$ cat config.mk
export PLATFORM = asap7
export DESIGN_NAME = fwd_scoreboard
export DESIGN_NICKNAME = d
export VERILOG_FILES = /design/src/rtl/fwd_scoreboard_pkg.sv /design/src/rtl/fwd_scoreboard_src_select.sv /design/src/rtl/fwd_scoreboard.sv
export SDC_FILE = /design/constraint.sdc
export NUM_CORES = 1
export LEC_CHECK = 0
export BUFFER_PORTS_ARGS = -buffer_cell BUFx2_ASAP7_75t_R
export CAP_MARGIN = 0
export CORE_MARGIN = 1.5
export CORE_UTILIZATION = 40
export CORNER = BC
export CTS_CLUSTER_DIAMETER = 5
export DETAILED_ROUTE_END_ITERATION = 8
export SETUP_SLACK_MARGIN = 2.0
export SYNTH_ARGS = -nofsm -noshare
export SYNTH_HDL_FRONTEND = slang
export SYNTH_SLANG_ARGS = --single-unit
$ cat constraint.sdc
# times in ps, capacitances in fF
create_clock -name clk -period 505 [get_ports clk]
set_input_delay 50.5 -clock clk [delete_from_list [all_inputs] [get_ports clk]]
set_output_delay 50.5 -clock clk [all_outputs]
set_load 2 [all_outputs]
$ cat src/rtl/fwd_scoreboard_pkg.sv
// -----------------------------------------------------------------------------
// fwd_scoreboard_pkg
// Shared definitions for the forwarding/hazard scoreboard:
//   - RV32I major opcode constants
//   - writeback kind enumeration (write_back_mux_selector)
//   - forwarding select encodings for the classic 3-deep pipeline
//   - fwd_slot_t: per-slot writeback tag (valid + writeback kind)
//   - use_mask_t and decode_use_mask(): which register sources an opcode reads
// -----------------------------------------------------------------------------
package fwd_scoreboard_pkg;

    localparam logic [6:0] OPCODE_LOAD   = 7'b0000011;
    localparam logic [6:0] OPCODE_OPIMM  = 7'b0010011;
    localparam logic [6:0] OPCODE_AUIPC  = 7'b0010111;
    localparam logic [6:0] OPCODE_STORE  = 7'b0100011;
    localparam logic [6:0] OPCODE_OP     = 7'b0110011;
    localparam logic [6:0] OPCODE_LUI    = 7'b0110111;
    localparam logic [6:0] OPCODE_BRANCH = 7'b1100011;
    localparam logic [6:0] OPCODE_JALR   = 7'b1100111;
    localparam logic [6:0] OPCODE_JAL    = 7'b1101111;

    typedef enum logic [1:0] {
        NO_WRITEBACK = 2'd0,
        ALU_RESULT   = 2'd1,
        MEM          = 2'd2,
        PC_PLUS_4    = 2'd3
    } write_back_mux_selector;

    // Select value k means "take the result held in slot k"; 0 is the register file.
    localparam int ORIGINAL_SELECT   = 0;
    localparam int EX_RESULT_SELECT  = 1;
    localparam int MEM_RESULT_SELECT = 2;

    // Register indices are kept beside this tag because their width is a
    // per-instance parameter.
    typedef struct packed {
        logic                   valid;
        write_back_mux_selector wb_mux;
    } fwd_slot_t;

    typedef struct packed {
        logic rs2;
        logic rs1;
    } use_mask_t;

    function automatic use_mask_t decode_use_mask(input logic [6:0] opcode);
        use_mask_t m;
        m = '{rs2: 1'b0, rs1: 1'b0};
        case (opcode)
            OPCODE_OP, OPCODE_STORE, OPCODE_BRANCH: m = '{rs2: 1'b1, rs1: 1'b1};
            OPCODE_OPIMM, OPCODE_LOAD, OPCODE_JALR: m = '{rs2: 1'b0, rs1: 1'b1};
            default:                                m = '{rs2: 1'b0, rs1: 1'b0};
        endcase
        return m;
    endfunction

endpackage

$ cat src/rtl/fwd_scoreboard_src_select.sv
// -----------------------------------------------------------------------------
// fwd_src_select
// Priority match of one EX source register against the writers in slots
// 1..DEPTH-1. The lowest matching slot (the youngest writer) wins.
// Ports:
//   src_used_i  slot 0 is valid and actually reads this source
//   src_i       source register index
//   writer_i    per-slot writer flag, bit k-1 <-> slot k
//   rd_i        packed destination indices, slot k at [(k-1)*REG_ADDR_W +: REG_ADDR_W]
//   sel_o       0 = register file, k = slot k result
// -----------------------------------------------------------------------------
module fwd_src_select
    import fwd_scoreboard_pkg::*;
#(
    parameter int DEPTH      = 3,
    parameter int REG_ADDR_W = 5,
    parameter int FWD_W      = 2
) (
    input  logic                              src_used_i,
    input  logic [REG_ADDR_W-1:0]             src_i,
    input  logic [DEPTH-1:1]                  writer_i,
    input  logic [(DEPTH-1)*REG_ADDR_W-1:0]   rd_i,
    output logic [FWD_W-1:0]                  sel_o
);

    logic [DEPTH-1:1] match_s;

    // Per-slot hit: writer whose destination equals the source.
    always_comb begin
        match_s = '0;
        for (int k = 1; k < DEPTH; k++) begin
            match_s[k] = writer_i[k] && (rd_i[(k-1)*REG_ADDR_W +: REG_ADDR_W] == src_i);
        end
    end

    // Scan oldest to youngest so the youngest hit overwrites older ones.
    always_comb begin
        sel_o = FWD_W'(ORIGINAL_SELECT);
        for (int k = DEPTH - 1; k >= 1; k--) begin
            sel_o = match_s[k] ? FWD_W'(k) : sel_o;
        end
        sel_o = src_used_i ? sel_o : FWD_W'(ORIGINAL_SELECT);
    end

endmodule

$ cat src/rtl/fwd_scoreboard.sv
// -----------------------------------------------------------------------------
// fwd_scoreboard
// Forwarding and load-use hazard unit. Tracks DEPTH in-flight writeback
// records (slot 0 = EX, 1 = MEM, 2 = WB, ...) in a shift register.
// Ports:
//   clk, reset                synchronous active-high reset
//   id_valid/opcode/wb_mux/rd/rs1/rs2   instruction currently in ID
//   pipe_freeze               hold everything (including counters)
//   ex_flush                  replace the instruction entering EX by a bubble
//   fa_sel, fb_sel            combinational operand selects for EX
//   load_use_stall            combinational IF/ID hold request
//   stall_cnt, fwd_cnt        saturating performance counters
// -----------------------------------------------------------------------------
module fwd_scoreboard
    import fwd_scoreboard_pkg::*;
#(
    parameter  int DEPTH      = 3,
    parameter  int REG_ADDR_W = 5,
    parameter  int CNT_W      = 32,
    localparam int FWD_W      = $clog2(DEPTH)
) (
    input  logic                   clk,
    input  logic                   reset,
    input  logic                   id_valid,
    input  logic [6:0]             id_opcode,
    input  write_back_mux_selector id_wb_mux,
    input  logic [REG_ADDR_W-1:0]  id_rd,
    input  logic [REG_ADDR_W-1:0]  id_rs1,
    input  logic [REG_ADDR_W-1:0]  id_rs2,
    input  logic                   pipe_freeze,
    input  logic                   ex_flush,
    output logic [FWD_W-1:0]       fa_sel,
    output logic [FWD_W-1:0]       fb_sel,
    output logic                   load_use_stall,
    output logic [CNT_W-1:0]       stall_cnt,
    output logic [CNT_W-1:0]       fwd_cnt
);

    fwd_slot_t             slot_q [DEPTH];
    fwd_slot_t             slot_d [DEPTH];
    logic [REG_ADDR_W-1:0] rd_q   [DEPTH];
    logic [REG_ADDR_W-1:0] rd_d   [DEPTH];

    // Source information is only ever consulted for the instruction in EX.
    use_mask_t             ex_use_q, ex_use_d;
    logic [REG_ADDR_W-1:0] ex_rs1_q, ex_rs1_d;
    logic [REG_ADDR_W-1:0] ex_rs2_q, ex_rs2_d;

    logic [CNT_W-1:0]      stall_cnt_q, stall_cnt_d;
    logic [CNT_W-1:0]      fwd_cnt_q, fwd_cnt_d;

    logic [DEPTH-1:0]                writer_s;
    logic [(DEPTH-1)*REG_ADDR_W-1:0] rd_pack_s;
    use_mask_t                       id_use_s;
    logic                            ld_hit_s;
    logic                            fwd_event_s;

    // Writer flags and packed destinations of the older slots.
    always_comb begin
        writer_s  = '0;
        rd_pack_s = '0;
        for (int k = 0; k < DEPTH; k++) begin
            writer_s[k] = slot_q[k].valid && (slot_q[k].wb_mux != NO_WRITEBACK) &&
                          (rd_q[k] != '0);
        end
        for (int k = 1; k < DEPTH; k++) begin
            rd_pack_s[(k-1)*REG_ADDR_W +: REG_ADDR_W] = rd_q[k];
        end
    end

    fwd_src_select #(
        .DEPTH      (DEPTH),
        .REG_ADDR_W (REG_ADDR_W),
        .FWD_W      (FWD_W)
    ) u_sel_a (
        .src_used_i (slot_q[0].valid && ex_use_q.rs1),
        .src_i      (ex_rs1_q),
        .writer_i   (writer_s[DEPTH-1:1]),
        .rd_i       (rd_pack_s),
        .sel_o      (fa_sel)
    );

    fwd_src_select #(
        .DEPTH      (DEPTH),
        .REG_ADDR_W (REG_ADDR_W),
        .FWD_W      (FWD_W)
    ) u_sel_b (
        .src_used_i (slot_q[0].valid && ex_use_q.rs2),
        .src_i      (ex_rs2_q),
        .writer_i   (writer_s[DEPTH-1:1]),
        .rd_i       (rd_pack_s),
        .sel_o      (fb_sel)
    );

    // A load in EX cannot forward to ID's consumer in time; freeze and flush
    // both already keep the consumer out of EX, so they mask the request.
    always_comb begin
        id_use_s = decode_use_mask(id_opcode);
        ld_hit_s = writer_s[0] && (slot_q[0].wb_mux == MEM) &&
                   ((id_use_s.rs1 && (rd_q[0] == id_rs1)) ||
                    (id_use_s.rs2 && (rd_q[0] == id_rs2)));
        load_use_stall = id_valid && ld_hit_s && !pipe_freeze && !ex_flush;
        fwd_event_s    = !pipe_freeze && slot_q[0].valid &&
                         ((fa_sel != '0) || (fb_sel != '0));
    end

    // Slot shift / capture next state.
    always_comb begin
        slot_d   = slot_q;
        rd_d     = rd_q;
        ex_use_d = ex_use_q;
        ex_rs1_d = ex_rs1_q;
        ex_rs2_d = ex_rs2_q;
        if (pipe_freeze) begin
            slot_d   = slot_q;
            rd_d     = rd_q;
        end else begin
            for (int k = 1; k < DEPTH; k++) begin
                slot_d[k] = slot_q[k-1];
                rd_d[k]   = rd_q[k-1];
            end
            if (ex_flush || load_use_stall) begin
                slot_d[0] = '{valid: 1'b0, wb_mux: NO_WRITEBACK};
                rd_d[0]   = '0;
                ex_use_d  = '{rs2: 1'b0, rs1: 1'b0};
                ex_rs1_d  = '0;
                ex_rs2_d  = '0;
            end else begin
                slot_d[0] = '{valid: id_valid, wb_mux: id_wb_mux};
                rd_d[0]   = id_rd;
                ex_use_d  = id_use_s;
                ex_rs1_d  = id_rs1;
                ex_rs2_d  = id_rs2;
            end
        end
    end

    // Saturating counter next state.
    always_comb begin
        stall_cnt_d = stall_cnt_q;
        fwd_cnt_d   = fwd_cnt_q;
        if (load_use_stall && (stall_cnt_q != '1)) begin
            stall_cnt_d = stall_cnt_q + CNT_W'(1);
        end else begin
            stall_cnt_d = stall_cnt_q;
        end
        if (fwd_event_s && (fwd_cnt_q != '1)) begin
            fwd_cnt_d = fwd_cnt_q + CNT_W'(1);
        end else begin
            fwd_cnt_d = fwd_cnt_q;
        end
    end

    // State registers with synchronous reset.
    always_ff @(posedge clk) begin
        if (reset) begin
            for (int k = 0; k < DEPTH; k++) begin
                slot_q[k] <= '{valid: 1'b0, wb_mux: NO_WRITEBACK};
                rd_q[k]   <= '0;
            end
            ex_use_q    <= '{rs2: 1'b0, rs1: 1'b0};
            ex_rs1_q    <= '0;
            ex_rs2_q    <= '0;
            stall_cnt_q <= '0;
            fwd_cnt_q   <= '0;
        end else begin
            slot_q      <= slot_d;
            rd_q        <= rd_d;
            ex_use_q    <= ex_use_d;
            ex_rs1_q    <= ex_rs1_d;
            ex_rs2_q    <= ex_rs2_d;
            stall_cnt_q <= stall_cnt_d;
            fwd_cnt_q   <= fwd_cnt_d;
        end
    end

    assign stall_cnt = stall_cnt_q;
    assign fwd_cnt   = fwd_cnt_q;

endmodule

$ cat asap7_excerpts/config.mk
# Some lines of asap7/config.mk
# A value set with ?= is a default, which the design's own settings replace.
export DONT_USE_CELLS          = *x1p*_ASAP7* *xp*_ASAP7*
export DONT_USE_CELLS          += SDF* ICG*
export PLACE_DENSITY ?= 0.60
export MIN_ROUTING_LAYER       ?= M2
export MIN_CLK_ROUTING_LAYER   ?= M4
export MAX_ROUTING_LAYER       ?= M7
$ cat asap7_excerpts/tech.lef
# Some lines of asap7/lef/asap7_tech_1x_201209.lef
LAYER M2
  TYPE ROUTING ;
  DIRECTION HORIZONTAL ;
  WIDTH 0.018 ;
  PITCH 0.045 0.036 ;
END M2
LAYER M3
  TYPE ROUTING ;
  DIRECTION VERTICAL ;
  PITCH 0.036 ;
  WIDTH 0.018 ;
END M3
LAYER M4
  TYPE ROUTING ;
  DIRECTION HORIZONTAL ;
  PITCH 0.048 ;
  WIDTH 0.024 ;
END M4
LAYER M5
  TYPE ROUTING ;
  DIRECTION VERTICAL ;
  PITCH 0.048 ;
  WIDTH 0.024 ;
END M5
LAYER M6
  TYPE ROUTING ;
  DIRECTION HORIZONTAL ;
  PITCH 0.064 ;
  WIDTH 0.032 ;
END M6
LAYER M7
  TYPE ROUTING ;
  DIRECTION VERTICAL ;
  PITCH 0.064 ;
  WIDTH 0.032 ;
  TYPE ROUTING ;
  DIRECTION VERTICAL ;
END M7
# Some lines of asap7/lef/asap7sc7p5t_28_R_1x_220121a.lef
SITE asap7sc7p5t
  CLASS CORE ;
  SIZE 0.054 BY 0.270 ;
END asap7sc7p5t
$ cat asap7_excerpts/setRC.tcl
# Some lines of asap7/setRC.tcl
# kohm/um and fF/um, for estimates until the routed wires are extracted.
set_layer_rc -layer M2 -resistance 4.62311E-02 -capacitance 1.84542E-01
set_layer_rc -layer M3 -resistance 3.63251E-02 -capacitance 1.53955E-01
set_layer_rc -layer M4 -resistance 2.03083E-02 -capacitance 1.89434E-01
set_layer_rc -layer M5 -resistance 1.93005E-02 -capacitance 1.71593E-01
set_layer_rc -layer M6 -resistance 1.18619E-02 -capacitance 1.76146E-01
set_layer_rc -layer M7 -resistance 1.25311E-02 -capacitance 1.47030E-01
set_wire_rc -signal -resistance 3.23151E-02 -capacitance 1.73323E-01
set_wire_rc -clock -resistance 5.13971E-02 -capacitance 1.44549E-01
$ cat asap7_excerpts/cells.lib
/* Parts of the Liberty data used for synthesis and timing (excerpt, values as in the source).
   Cells: for some kinds of gate, the type with the most instances after synthesis (run 1). Some
   cells of the worst setup path after layout (run 1) are included. Delay tables are given for some
   arcs of that path, cut to the rows and columns near its slews and loads. Of an arc's conditions,
   only those that set its delay on the path are kept. Units and nominal conditions, the same in
   each file, are given once. Other cells, attributes and tables are omitted. */
/* asap7/lib/NLDM/asap7sc7p5t_AO_RVT_FF_nldm_211120.lib.gz */
library (asap7sc7p5t_AO_RVT_FF_nldm_211120) {
  delay_model : table_lookup;
  capacitive_load_unit (1,ff);
  leakage_power_unit : "1pW";
  time_unit : "1ps";
  voltage_unit : "1V";
  nom_temperature : 0;
  nom_voltage : 0.77;
  operating_conditions (PVT_0P77V_0C) {
    process : 1;
    temperature : 0;
    voltage : 0.77;
  }
  lu_table_template (delay_template_7x7_x1) {
    variable_1 : input_net_transition;
    variable_2 : total_output_net_capacitance;
  }
  cell (AO221x1_ASAP7_75t_R) {
    area : 0.1458;
    pin (Y) {
      direction : output;
      function : "(A1 * A2) + (B1 * B2) + (C)";
      max_capacitance : 46.08;
      timing () {
        related_pin : "B1";
        timing_sense : positive_unate;
        timing_type : combinational;
        when : "(A1 * !A2 * B2 * !C)";
        cell_rise (delay_template_7x7_x1) {
          index_1 ("10, 20");
          index_2 ("2.88, 5.76");
          values ( \
            "25.3343, 33.3167", \
            "28.1323, 36.1227" \
          );
        }
      }
    }
    pin (A1) {
      direction : input;
      capacitance : 0.524398;
      rise_capacitance : 0.51688;
      fall_capacitance : 0.524398;
    }
    pin (A2) {
      direction : input;
      capacitance : 0.490212;
      rise_capacitance : 0.487368;
      fall_capacitance : 0.490212;
    }
    pin (B1) {
      direction : input;
      capacitance : 0.570435;
      rise_capacitance : 0.570421;
      fall_capacitance : 0.570435;
    }
    pin (B2) {
      direction : input;
      capacitance : 0.537586;
      rise_capacitance : 0.537586;
      fall_capacitance : 0.532511;
    }
    pin (C) {
      direction : input;
      capacitance : 0.534412;
      rise_capacitance : 0.526688;
      fall_capacitance : 0.534412;
    }
  }
}
/* asap7/lib/NLDM/asap7sc7p5t_INVBUF_RVT_FF_nldm_220122.lib.gz */
library (asap7sc7p5t_INVBUF_RVT_FF_nldm_211120) {
  cell (INVx1_ASAP7_75t_R) {
    area : 0.04374;
    leakage_power () {
      value : 32.6162;
    }
    pin (Y) {
      direction : output;
      function : "!A";
      max_capacitance : 46.08;
    }
    pin (A) {
      direction : input;
      capacitance : 0.683716;
      rise_capacitance : 0.683678;
      fall_capacitance : 0.683716;
    }
  }
}
/* asap7/lib/NLDM/asap7sc7p5t_SIMPLE_RVT_FF_nldm_211120.lib.gz */
library (asap7sc7p5t_SIMPLE_RVT_FF_nldm_250407) {
  lu_table_template (delay_template_7x7) {
    variable_1 : input_net_transition;
    variable_2 : total_output_net_capacitance;
  }
  cell (AND2x2_ASAP7_75t_R) {
    area : 0.08748;
    cell_leakage_power : 91.3895;
    leakage_power () {
      value : 91.3895;
    }
    pin (Y) {
      direction : output;
      function : "(A * B)";
      max_capacitance : 92.16;
    }
    pin (A) {
      direction : input;
      capacitance : 0.565527;
      rise_capacitance : 0.565527;
      fall_capacitance : 0.554236;
    }
    pin (B) {
      direction : input;
      capacitance : 0.577011;
      rise_capacitance : 0.576139;
      fall_capacitance : 0.577011;
    }
  }
  cell (AND4x1_ASAP7_75t_R) {
    area : 0.10206;
    pin (Y) {
      direction : output;
      function : "(A * B * C * D)";
      max_capacitance : 46.08;
      timing () {
        related_pin : "A";
        timing_sense : positive_unate;
        timing_type : combinational;
        cell_rise (delay_template_7x7) {
          index_1 ("40, 80");
          index_2 ("0.72, 1.44, 2.88");
          values ( \
            "26.5672, 29.4923, 34.4487", \
            "32.1184, 34.9977, 39.8546" \
          );
        }
      }
    }
    pin (A) {
      direction : input;
      capacitance : 0.65759;
      rise_capacitance : 0.656388;
      fall_capacitance : 0.65759;
    }
    pin (B) {
      direction : input;
      capacitance : 0.613859;
      rise_capacitance : 0.613859;
      fall_capacitance : 0.603316;
    }
    pin (C) {
      direction : input;
      capacitance : 0.612111;
      rise_capacitance : 0.612111;
      fall_capacitance : 0.600632;
    }
    pin (D) {
      direction : input;
      capacitance : 0.630056;
      rise_capacitance : 0.630056;
      fall_capacitance : 0.617848;
    }
  }
  cell (NOR2x1_ASAP7_75t_R) {
    area : 0.08748;
    pin (Y) {
      direction : output;
      function : "(!A * !B)";
      max_capacitance : 46.08;
      timing () {
        related_pin : "B";
        timing_sense : negative_unate;
        timing_type : combinational;
        cell_fall (delay_template_7x7) {
          index_1 ("20, 40");
          index_2 ("11.52, 23.04, 46.08");
          values ( \
            "35.9617, 62.696, 115.993", \
            "42.3803, 69.1332, 122.453" \
          );
        }
      }
    }
    pin (A) {
      direction : input;
      capacitance : 1.08944;
      rise_capacitance : 1.05275;
      fall_capacitance : 1.08944;
    }
    pin (B) {
      direction : input;
      capacitance : 1.10419;
      rise_capacitance : 1.10419;
      fall_capacitance : 1.10223;
    }
  }
  cell (OR3x1_ASAP7_75t_R) {
    area : 0.08748;
    pin (Y) {
      direction : output;
      function : "(A) + (B) + (C)";
      max_capacitance : 46.08;
      timing () {
        related_pin : "A";
        timing_sense : positive_unate;
        timing_type : combinational;
        cell_rise (delay_template_7x7) {
          index_1 ("10, 20, 40");
          index_2 ("1.44, 2.88, 5.76");
          values ( \
            "13.4754, 17.3826, 24.9915", \
            "15.4268, 19.3875, 27.0134", \
            "17.8332, 21.7898, 29.4486" \
          );
        }
      }
    }
    pin (A) {
      direction : input;
      capacitance : 0.653695;
      rise_capacitance : 0.653695;
      fall_capacitance : 0.652467;
    }
    pin (B) {
      direction : input;
      capacitance : 0.613187;
      rise_capacitance : 0.60146;
      fall_capacitance : 0.613187;
    }
    pin (C) {
      direction : input;
      capacitance : 0.646268;
      rise_capacitance : 0.633163;
      fall_capacitance : 0.646268;
    }
  }
  cell (OR4x1_ASAP7_75t_R) {
    area : 0.10206;
    pin (Y) {
      direction : output;
      function : "(A) + (B) + (C) + (D)";
      max_capacitance : 46.08;
      timing () {
        related_pin : "A";
        timing_sense : positive_unate;
        timing_type : combinational;
        cell_fall (delay_template_7x7) {
          index_1 ("160, 320");
          index_2 ("1.44, 2.88");
          values ( \
            "52.0806, 56.9736", \
            "70.6477, 75.931" \
          );
        }
      }
    }
    pin (A) {
      direction : input;
      capacitance : 0.65693;
      rise_capacitance : 0.65693;
      fall_capacitance : 0.65538;
    }
    pin (B) {
      direction : input;
      capacitance : 0.613645;
      rise_capacitance : 0.602144;
      fall_capacitance : 0.613645;
    }
    pin (C) {
      direction : input;
      capacitance : 0.612334;
      rise_capacitance : 0.599666;
      fall_capacitance : 0.612334;
    }
    pin (D) {
      direction : input;
      capacitance : 0.630443;
      rise_capacitance : 0.61667;
      fall_capacitance : 0.630443;
    }
  }
}
/* asap7/lib/NLDM/asap7sc7p5t_SEQ_RVT_FF_nldm_220123.lib */
library (asap7sc7p5t_SEQ_RVT_FF_nldm_220123) {
  lu_table_template (delay_template_7x7) {
    variable_1 : input_net_transition;
    variable_2 : total_output_net_capacitance;
  }
  cell (DFFHQNx1_ASAP7_75t_R) {
    area : 0.2916;
    leakage_power () {
      value : 150.698;
    }
    pin (QN) {
      direction : output;
      function : "IQN";
      max_capacitance : 46.08;
      timing () {
        related_pin : "CLK";
        timing_sense : non_unate;
        timing_type : rising_edge;
        cell_rise (delay_template_7x7) {
          index_1 ("10, 20, 40");
          index_2 ("2.88, 5.76, 11.52");
          values ( \
            "44.0722, 53.2093, 69.1807", \
            "46.6707, 55.7888, 71.7458", \
            "50.3807, 59.4977, 75.4545" \
          );
        }
      }
    }
    pin (CLK) {
      direction : input;
      capacitance : 0.52201;
      rise_capacitance : 0.517449;
      fall_capacitance : 0.52201;
    }
    pin (D) {
      direction : input;
      capacitance : 0.62135;
      rise_capacitance : 0.62135;
      fall_capacitance : 0.619256;
    }
    ff (IQN,IQNN) {
      clocked_on : "CLK";
      next_state : "!D";
    }
  }
}
The excerpt's cells in the synthesized netlist (run 1)
- cells by type (cell ; count ; area of all instances (sq um)):
    INVx1 ; 107 ; 4.680
    DFFHQNx1 ; 100 ; 29.160
    AND2x2 ; 39 ; 3.412
    OR4x1 ; 28 ; 2.858
    OR3x1 ; 20 ; 1.750
    NOR2x1 ; 19 ; 1.662
    AND4x1 ; 12 ; 1.225
    AO221x1 ; 1 ; 0.146
    other types (27) ; 278 ; 32.120
    total ; 604 ; 77.012

Slew, load and delay along the final worst setup path (run 1)
Loads are pin plus wire capacitance. Wire resistance can move a delay away from a plain table lookup.
- path type: flip-flop to flip-flop
- clock arrival at the launching flip-flop: 49.1 ps
- arc by arc (cell ; arc ; edges ; input wire delay (ps) ; input transition (ps) ; fanout ; output load (fF) ; arc delay (ps)):
    DFFHQNx1 ; CLK->QN ; rise->rise ; 0.0 ; 21.2 ; 5 ; 5.53 ; 55.0
    AND4x1 ; A->Y ; rise->rise ; 0.6 ; 41.8 ; 1 ; 0.95 ; 27.7
    AO221x1 ; B1->Y ; rise->rise ; 0.1 ; 12.3 ; 4 ; 4.76 ; 30.9
    OR3x1 ; A->Y ; rise->rise ; 0.4 ; 33.9 ; 2 ; 1.51 ; 17.2
    AO22x1 ; B2->Y ; rise->rise ; 0.2 ; 11.8 ; 5 ; 4.78 ; 28.4
    NOR2x1 ; B->Y ; rise->fall ; 1.2 ; 34.2 ; 33 ; 29.91 ; 76.3
    OR4x1 ; A->Y ; fall->fall ; 9.8 ; 170.6 ; 2 ; 1.81 ; 54.5
    AOI21x1 ; A2->Y ; fall->rise ; 0.1 ; 18.2 ; 1 ; 0.72 ; 10.2
- arrival: 361.9 ps
- required time: 542.7 ps
- setup slack: 180.8 ps

==> results of run 1 <==
==> cells in the mapped netlist, types with 2 or more instances <==
cell type,instances
OA21x2,17
AO22x1,17
NAND2x2,2
OR4x1,28
NAND2x1,26
AO32x1,2
OA211x2,38
OR2x2,9
AND3x1,25
XOR2x2,16
AOI21x1,4
XNOR2x2,21
AOI22x1,3
NOR2x1,19
AOI211x1,11
AND2x2,39
INVx1,107
AND4x1,12
AO21x1,17
OR3x1,20
OAI21x1,18
DFFHQNx1,100
AND5x1,4
OR5x1,10
NOR3x1,5
BUFx2,25
==> how the worst max path moves through the flow <==
stage / slack (ps) / end
global route: 170 / fwd_cnt[31]
CTS: 185 / fwd_cnt[31]
finish: 181 / fwd_cnt[31]
detailed placement: 171 / stall_cnt[5]
floorplan: 239 / stall_cnt[13]
global placement: 175 / stall_cnt[22]
==> metrics by stage <==
stage / cells / instance area [µm²] / hold WS, ps
after global placement: 776 / 85.1 / 39.0
after CTS: 792 / 87.1 / 15.3
after floorplan: 604 / 77.0 / 37.3
after detailed placement: 776 / 85.1 / 39.2
final: 792 / 87.1 / 16.8
after global routing: 792 / 87.1 / 13.5
==> kinds of logic (layout without fill, tap and decap cells) <==
logic type	count (synthesis)	after routing	share of synthesized area
buffers and inverters	134	222	0.0875
AOI/OAI and AO/OA	130	130	0.203
and+or+nand+nor	202	202	0.252
DFF	100	100	0.379
xor gates and xnor gates	38	38	0.0793
==> state kept, by name (all words and copies together) (netlist names) <==
| signal | cells |
|---|---|
| fwd_cnt | 32 |
| stall_cnt | 32 |
| rd_pack_s | 10 |
| slot_q | 9 |
| ex_rs1_q | 5 |
| ex_rs2_q | 5 |
| rd_q | 5 |
| ex_use_q | 2 |
==> cell type report <==
cell class | count | area [µm²] | area share
flip-flops and latches | 100 | 29.2 | 0.335
repair buffers | 99 | 7.25 | 0.0832
clock inverters | 2 | 0.146 | 0.00167
inverters | 107 | 4.68 | 0.0538
well taps | 100 | 2.92 | 0.0335
clock buffers | 14 | 1.81 | 0.0208
multi-input cells | 370 | 41.1 | 0.472
==> critical path: cells and delay by family (launching register included) <==
kind	cells	cell delay (ps)
compound gates	3	70
simple gates	4	176
flops	1	55
==> metal layers <==
metal  vias to the layer above  part of all wire  GRT usage
M5                           0             0.033     0.0175
M4                          59              0.10     0.0300
M2                        3040              0.40      0.161
M3                         319              0.47      0.138
M1                        2233                 -          -
M7                           -                 0          0
M6                           0                 0          0
==> where the power goes <==
part           internal (mW)  total (mW)  switching, mW
Combinational         0.0267      0.0496         0.0229
Sequential             0.302       0.308        0.00618
Clock                 0.0921       0.194          0.102
Total                  0.420       0.551          0.131
==> results.cfg, run 1 <==
[status]
status = finished clean

[sta]
relSlewSlack = 0.400
fin_crit_ps = 324
setup_viol = 0
tightest_slew_ps = 192
skew_ps = 3.56
worst_slack_ps = 181
rsz0062_at_grt = no
finalSetupTns_ps = 0
final_hold_viol_count = 0
fmax_mhz = 3080
min_period_over_period = 0.642
drv_slew = 0

[synth]
yosys_warnings = 1
synth_top_area_share = 0.379
avgSynthCellArea_um2 = 0.128
ys_async_sr_fraction = 0
synthFlopType = DFFHQNx1
synth_cell_types = 35
synth_seq_area_share = 0.379
synth_area_leaders = DFFHQNx1, INVx1, OA211x2, AND2x2, XNOR2x2
ys_ff_latch = 100
synth_area_um2 = 77.0
synth_nets = 633
synthCells = 604
synth_top_area_cell = DFFHQNx1

[routing]
route.antenna.remaining_nets = 0
vias_per_cell = 7.14
wl_m3_um = 775
wl_m2_um = 663
via_count = 5651
dr.first_iter.drc_count = 149
wl_m4_um = 168
firstDrtPassIters = 4
avgRoutedWirePerCell_um = 2.10
drc_errors = 0
wl_um = 1660

[clocking]
post-cts-setup-buffers = 0
h-tree-depth = 3
clk_pin_slew_ps = 21
postCtsHoldBufs = 0
cts_root_buf = BUFx4
cts_tree = built
clock_sinks = 100
clock_latency_ps = 50
cts_buffer_depth = 2
cts_resized = 0
cts_made_buffers = 9

[die]
die_x_um = 16.9
top_level_ports = 98
dieArea_um2 = 285
rows = 50
die_y_um = 16.9
start_util = 0.413
core_area_um2 = 187

[finish]
layout_common_cells = INVx1, DFFHQNx1, BUFx2
final_nets = 716
area_growth_syn_to_layout_pct = 13.1
fill_cells = 939
utilization = 0.467
final_common_cell = INVx1
drive_above_1_share = 0.379
num_antenna_cells = 0

[placed_design]
dp_worst_setup_slack_ps = 171
dp_hpwl_um = 1250
port_buffers = 97
routabilityCongestion = 0.552

[global_routing]
grt_pass1_wl_um = 2650
grt_use_total = 0.0712
overflow = 0
grt_max_degree = 50
grt_pass1_vias = 5263

[setup_path]
timing.critical_path.from = rd_pack_s[0]
crit_path_top_delay_cell = NOR2x1
endpoint_kind = flip-flop
reg2reg_to = fwd_cnt[31]
critPathMaxStageDelay_ps = 76
reg2regPathDepth = 7
critical_path.cell_chain = AND4x1 -> AO221x1 -> OR3x1 -> AO22x1 -> NOR2x1 -> OR4x1 -> AOI21x1
cp-start-kind = flip-flop
regToRegStartpoint = rd_pack_s[0]
crit_arrival_ps = 362
r2r_slack_ps = 181
critPathMaxFanout = 33
crit_required_ps = 543
worstSetupPathType = flip-flop to flip-flop

[power_and_ir_drop]
cellPowerDensity_nw_per_um2 = 6330
p_total_mw = 0.551
leakagePower_nw = 54.2
peakVddDrop_mv = 1.97

[min_path]
holdPathEnd = ex_rs2_q[0]
hold_path.class = input port to flip-flop
hold_start = id_rs2[0]
hold_path_depth = 3

[run]
cap_viol_max_count = 0
Power figures use the tool's default switching activity.
==> inputs of run 2 (changes only) <==
==> constraint.sdc (replaced) <==
# times in ps, capacitances in fF
create_clock -name clk -period 275 [get_ports clk]
set_input_delay 27.5 -clock clk [delete_from_list [all_inputs] [get_ports clk]]
set_output_delay 27.5 -clock clk [all_outputs]
set_load 2 [all_outputs]
==> results.cfg, run 2 (synthesis gave the netlist of run 1 again) <==
[finish]
drive_above_1_share = 0.414
layout_common_cells = INVx1, BUFx2, DFFHQNx1
ff_latch_area_um2 = 29.2
area_growth_syn_to_layout_pct = 18.1
num_antenna_cells = 0
final_area_um2 = 91.0
fill_cells = 1005
final_nets = 759
multi_input_area_um2 = 41.1
final_common_cell = INVx1

[sta]
finalSetupTns_ps = 0
skew_ps = 3.49
rsz0062_at_grt = no
drv_slew = 0
fmax_mhz = 3860
relSlewSlack = 0.698
min_period_over_period = 0.942
final_hold_viol_count = 0
worst_slack_ps = 15.9
setup_viol = 0
fin_crit_ps = 259
tightest_slew_ps = 96.7

[setup_path]
endpoint_kind = flip-flop
crit_required_ps = 312
worstSetupPathType = flip-flop to flip-flop
cp-start-kind = flip-flop
reg2regPathDepth = 7
crit_top_cell = OR3x1
critPathMaxFanout = 11
reg2reg_to = fwd_cnt[21]
critPathTopFamily = simple AND/OR/NAND/NOR gates
critPathMaxStageDelay_ps = 47
critical_path.cell_chain = OR5x1 -> OR3x1 -> BUFx3 -> OR3x1 -> OR5x1 -> OR3x1 -> AOI211x1
crit_cells = 7
crit_arrival_ps = 296
path_buf_inv = 1
r2r_slack_ps = 16
regToRegStartpoint = fwd_cnt[3]
crit_path_top_delay_cell = DFFHQNx1

[status]
status = finished clean

[routing]
wl_m3_um = 786
vias_per_cell = 6.98
dr.first_iter.drc_count = 148
drc_errors = 0
wl_m4_um = 166
wl_um = 1710
top_layer = M5
wl_m2_um = 708
via_count = 5821
firstDrtPassIters = 4
avgRoutedWirePerCell_um = 2.05
route.antenna.remaining_nets = 0

[global_routing]
grt_pass1_wl_um = 2730
grt_pass1_vias = 5413
grt_max_degree = 48
overflow = 0
grt_use_total = 0.0731

[power_and_ir_drop]
p_comb_frac = 0.093
cellPowerDensity_nw_per_um2 = 11300
p_sw_mw = 0.240
leakagePower_nw = 60.1
swShare = 0.233
power_frac_clock = 0.359
power_frac_seq = 0.548
peakVddDrop_mv = 3.40
p_int_mw = 0.790

[placed_design]
dp_worst_setup_slack_ps = 15.7
port_buffers = 97
routabilityCongestion = 0.578
dp_hpwl_um = 1310
placed_area_um2 = 88.4

[die]
core_area_um2 = 187
start_util = 0.413
rows = 50
die_y_um = 16.9
die_x_um = 16.9
dieArea_um2 = 285
top_level_ports = 98

[clocking]
cts_made_buffers = 9
clock_sinks = 100
cts_tree = built
cts_buffer_depth = 2
h-tree-depth = 3
cts_root_buf = BUFx4
clk_pin_slew_ps = 22
cts_resized = 0
clock_latency_ps = 50

[min_path]
hold_path.class = input port to flip-flop
holdPathEnd = slot_q[7]
hold_start = id_wb_mux[1]
hold_path_depth = 3

[run]
cap_viol_max_count = 0
==> run 2: how the worst max path moves through the flow <==
stage / from / to / slack, ps
floorplan: stall_cnt[0] / stall_cnt[13] / 9
finish: fwd_cnt[3] / fwd_cnt[21] / 16
global placement: stall_cnt[4] / stall_cnt[9] / 20
CTS: stall_cnt[2] / stall_cnt[11] / 16
global route: stall_cnt[2] / stall_cnt[11] / 9
detailed placement: stall_cnt[3] / stall_cnt[11] / 16
==> run 2: timing repair <==
action | in CTS | in global routing
setup buffers | 0 | 0
hold endpoints to repair | 7 | 1
hold buffers | 7 | 1
==> run 2: metal layers <==
layer  GRT usage  vias up
M7             0        -
M6             0        0
M5        0.0151        0
M4        0.0287       52
M3         0.139      336
M2         0.174     3117
M1             -     2316
==> run 2: metrics by stage <==
step           hold WS [ps]  power, mW  cells   util
2_1_floorplan          30.5      0.661    604      -
5_1_grt               0.376       1.05    834  0.488
6_report               1.85       1.03    834  0.488
3_5_place_dp           41.3      0.680    811  0.473
4_1_cts               0.418       1.04    833  0.487
3_3_place_gp           41.5      0.680    811  0.473
==> run 2: final cells by class <==
type	instances	share of cell area
clock buffer	13	0.0208
tap	100	0.0321
multi-input combinational	370	0.452
inverter	107	0.0514
clock inverter	2	0.00160
timing repair buffer	142	0.122
sequential	100	0.321
==> run 2: power by group through the flow <==
stage / clock network, mW / registers [mW] / logic, mW
floorplan: 0 / 0.586 / 0.0753
global placement: 0 / 0.587 / 0.0928
detailed placement: 0 / 0.587 / 0.0928
CTS: 0.376 / 0.565 / 0.0953
global route: 0.389 / 0.565 / 0.0996
finish: 0.370 / 0.565 / 0.0957
==> run 2: worst reg2reg max path, stage delays in order (launching register included) <==
cell and delay (ps):
DFFHQNx1 47, OR5x1 43, OR3x1 28, BUFx3 23
OR3x1 27, OR5x1 40, OR3x1 26, AOI211x1 12
==> inputs of run 3 (changes only) <==
--- a/config.mk
+++ b/config.mk
@@ -7,6 +7,7 @@
 export LEC_CHECK = 0
 export BUFFER_PORTS_ARGS = -buffer_cell BUFx2_ASAP7_75t_R
 export CAP_MARGIN = 0
+export CORE_ASPECT_RATIO = 0.7
 export CORE_MARGIN = 1.5
 export CORE_UTILIZATION = 40
 export CORNER = BC
==> results.cfg, run 3 (synthesis gave the netlist of run 1 again) <==
[status]
status = finished clean

[global_routing]
grt_pass1_wl_um = 2660
grt_max_degree = 49
overflow = 0
grt_use_total = 0.0720
grt_pass1_vias = 5292

[clocking]
cts_tree = built
h-tree-depth = 3
clock_latency_ps = 51
cts_root_buf = BUFx4
clock_sinks = 100
cts_made_buffers = 9
clk_pin_slew_ps = 23
cts_buffer_depth = 2
cts_resized = 0

[setup_path]
crit_arrival_ps = 306
endpoint_kind = flip-flop
reg2regPathDepth = 8
cp-start-kind = flip-flop
worstSetupPathType = flip-flop to flip-flop
crit_required_ps = 317
critPathMaxFanout = 6

[placed_design]
routabilityCongestion = 0.550
port_buffers = 97
dp_worst_setup_slack_ps = 4.61
dp_hpwl_um = 1290
placed_area_um2 = 87.9

[power_and_ir_drop]
p_total_mw = 1.00
cellPowerDensity_nw_per_um2 = 11000
peakVddDrop_mv = 5.74
leakagePower_nw = 60.4

[sta]
finalSetupTns_ps = 0
relSlewSlack = 0.684
fmax_mhz = 3800
rsz0062_at_grt = no
worst_slack_ps = 11.8
final_hold_viol_count = 0
tightest_slew_ps = 101
min_period_over_period = 0.957
fin_crit_ps = 263
skew_ps = 3.51
setup_viol = 0
drv_slew = 0

[routing]
wl_m2_um = 754
wl_m4_um = 149
avgRoutedWirePerCell_um = 2.07
wl_um = 1710
route.antenna.remaining_nets = 0
via_count = 5873
firstDrtPassIters = 4
drc_errors = 0
wl_m3_um = 748
dr.first_iter.drc_count = 132
vias_per_cell = 7.10

[die]
start_util = 0.411
rows = 42
die_y_um = 14.6
top_level_ports = 98
die_x_um = 19.6
dieArea_um2 = 286
core_area_um2 = 187

[finish]
multi_input_area_um2 = 41.3
layout_common_cells = BUFx2, INVx1, DFFHQNx1
final_common_cell = BUFx2
fill_cells = 974
ff_latch_area_um2 = 29.2
area_growth_syn_to_layout_pct = 18.3
num_antenna_cells = 0
drive_above_1_share = 0.421
final_area_um2 = 91.1
final_nets = 767

[min_path]
hold_path_depth = 3
hold_path.class = input port to flip-flop

[run]
cap_viol_max_count = 0
run 3: worst max-delay path, cell delays in order (launching register included):
cell and delay, ps:
DFFHQNx1 40, OR5x1 43, OR3x2 29, OR4x1 35
OA221x2 36, BUFx3 22, NAND2x1 13, OR2x2 17
AND3x1 17
run 3: timing repair:
action,CTS,global route
setup buffers,0,2
hold buffers,7,6
hold endpoints to repair,7,6
setup endpoints to repair,0,2
run 3: cell type report:
class	count	share of cell area
inverters	107	0.0514
flip-flops and latches	100	0.320
well taps	84	0.0269
multi-input cells	371	0.454
clock inverters	5	0.00432
clock buffers	11	0.0157
repair buffers	149	0.128
run 3: metal layers:
layer	up-vias	global-route usage	share of wire
M7	-	0	0
M6	0	0	0
M3	304	0.128	0.44
M1	2338	-	-
M5	0	0.0173	0.034
M2	3162	0.178	0.44
M4	69	0.0297	0.087
run 3: stage by stage:
| stage | util | instances | hold WS (ps) |
|---|---|---|---|
| final | 0.486 | 827 | 3.16 |
| after global routing | 0.486 | 827 | 0.0112 |
| after CTS | 0.482 | 818 | 0.362 |
| after detailed placement | 0.469 | 795 | 39.3 |
| after global placement | 0.469 | 795 | 38.5 |
| after floorplan | - | 604 | 30.5 |
run 3: path summary, 6_finish.rpt:
path | start | endpoint | slack (ps)
hold / removal | id_valid | slot_q[8] | 3
setup / recovery | stall_cnt[4] | stall_cnt[20] | 12
hold reg to reg | fwd_cnt[31] | fwd_cnt[31] | 40
setup reg to reg | stall_cnt[4] | stall_cnt[20] | 12
run 3: report_power, final:
group | switching [mW] | total [mW] | internal (mW)
clock network | 0.197 | 0.339 | 0.142
registers | 0.0113 | 0.565 | 0.554
logic | 0.0431 | 0.0973 | 0.0542
total | 0.251 | 1.00 | 0.750
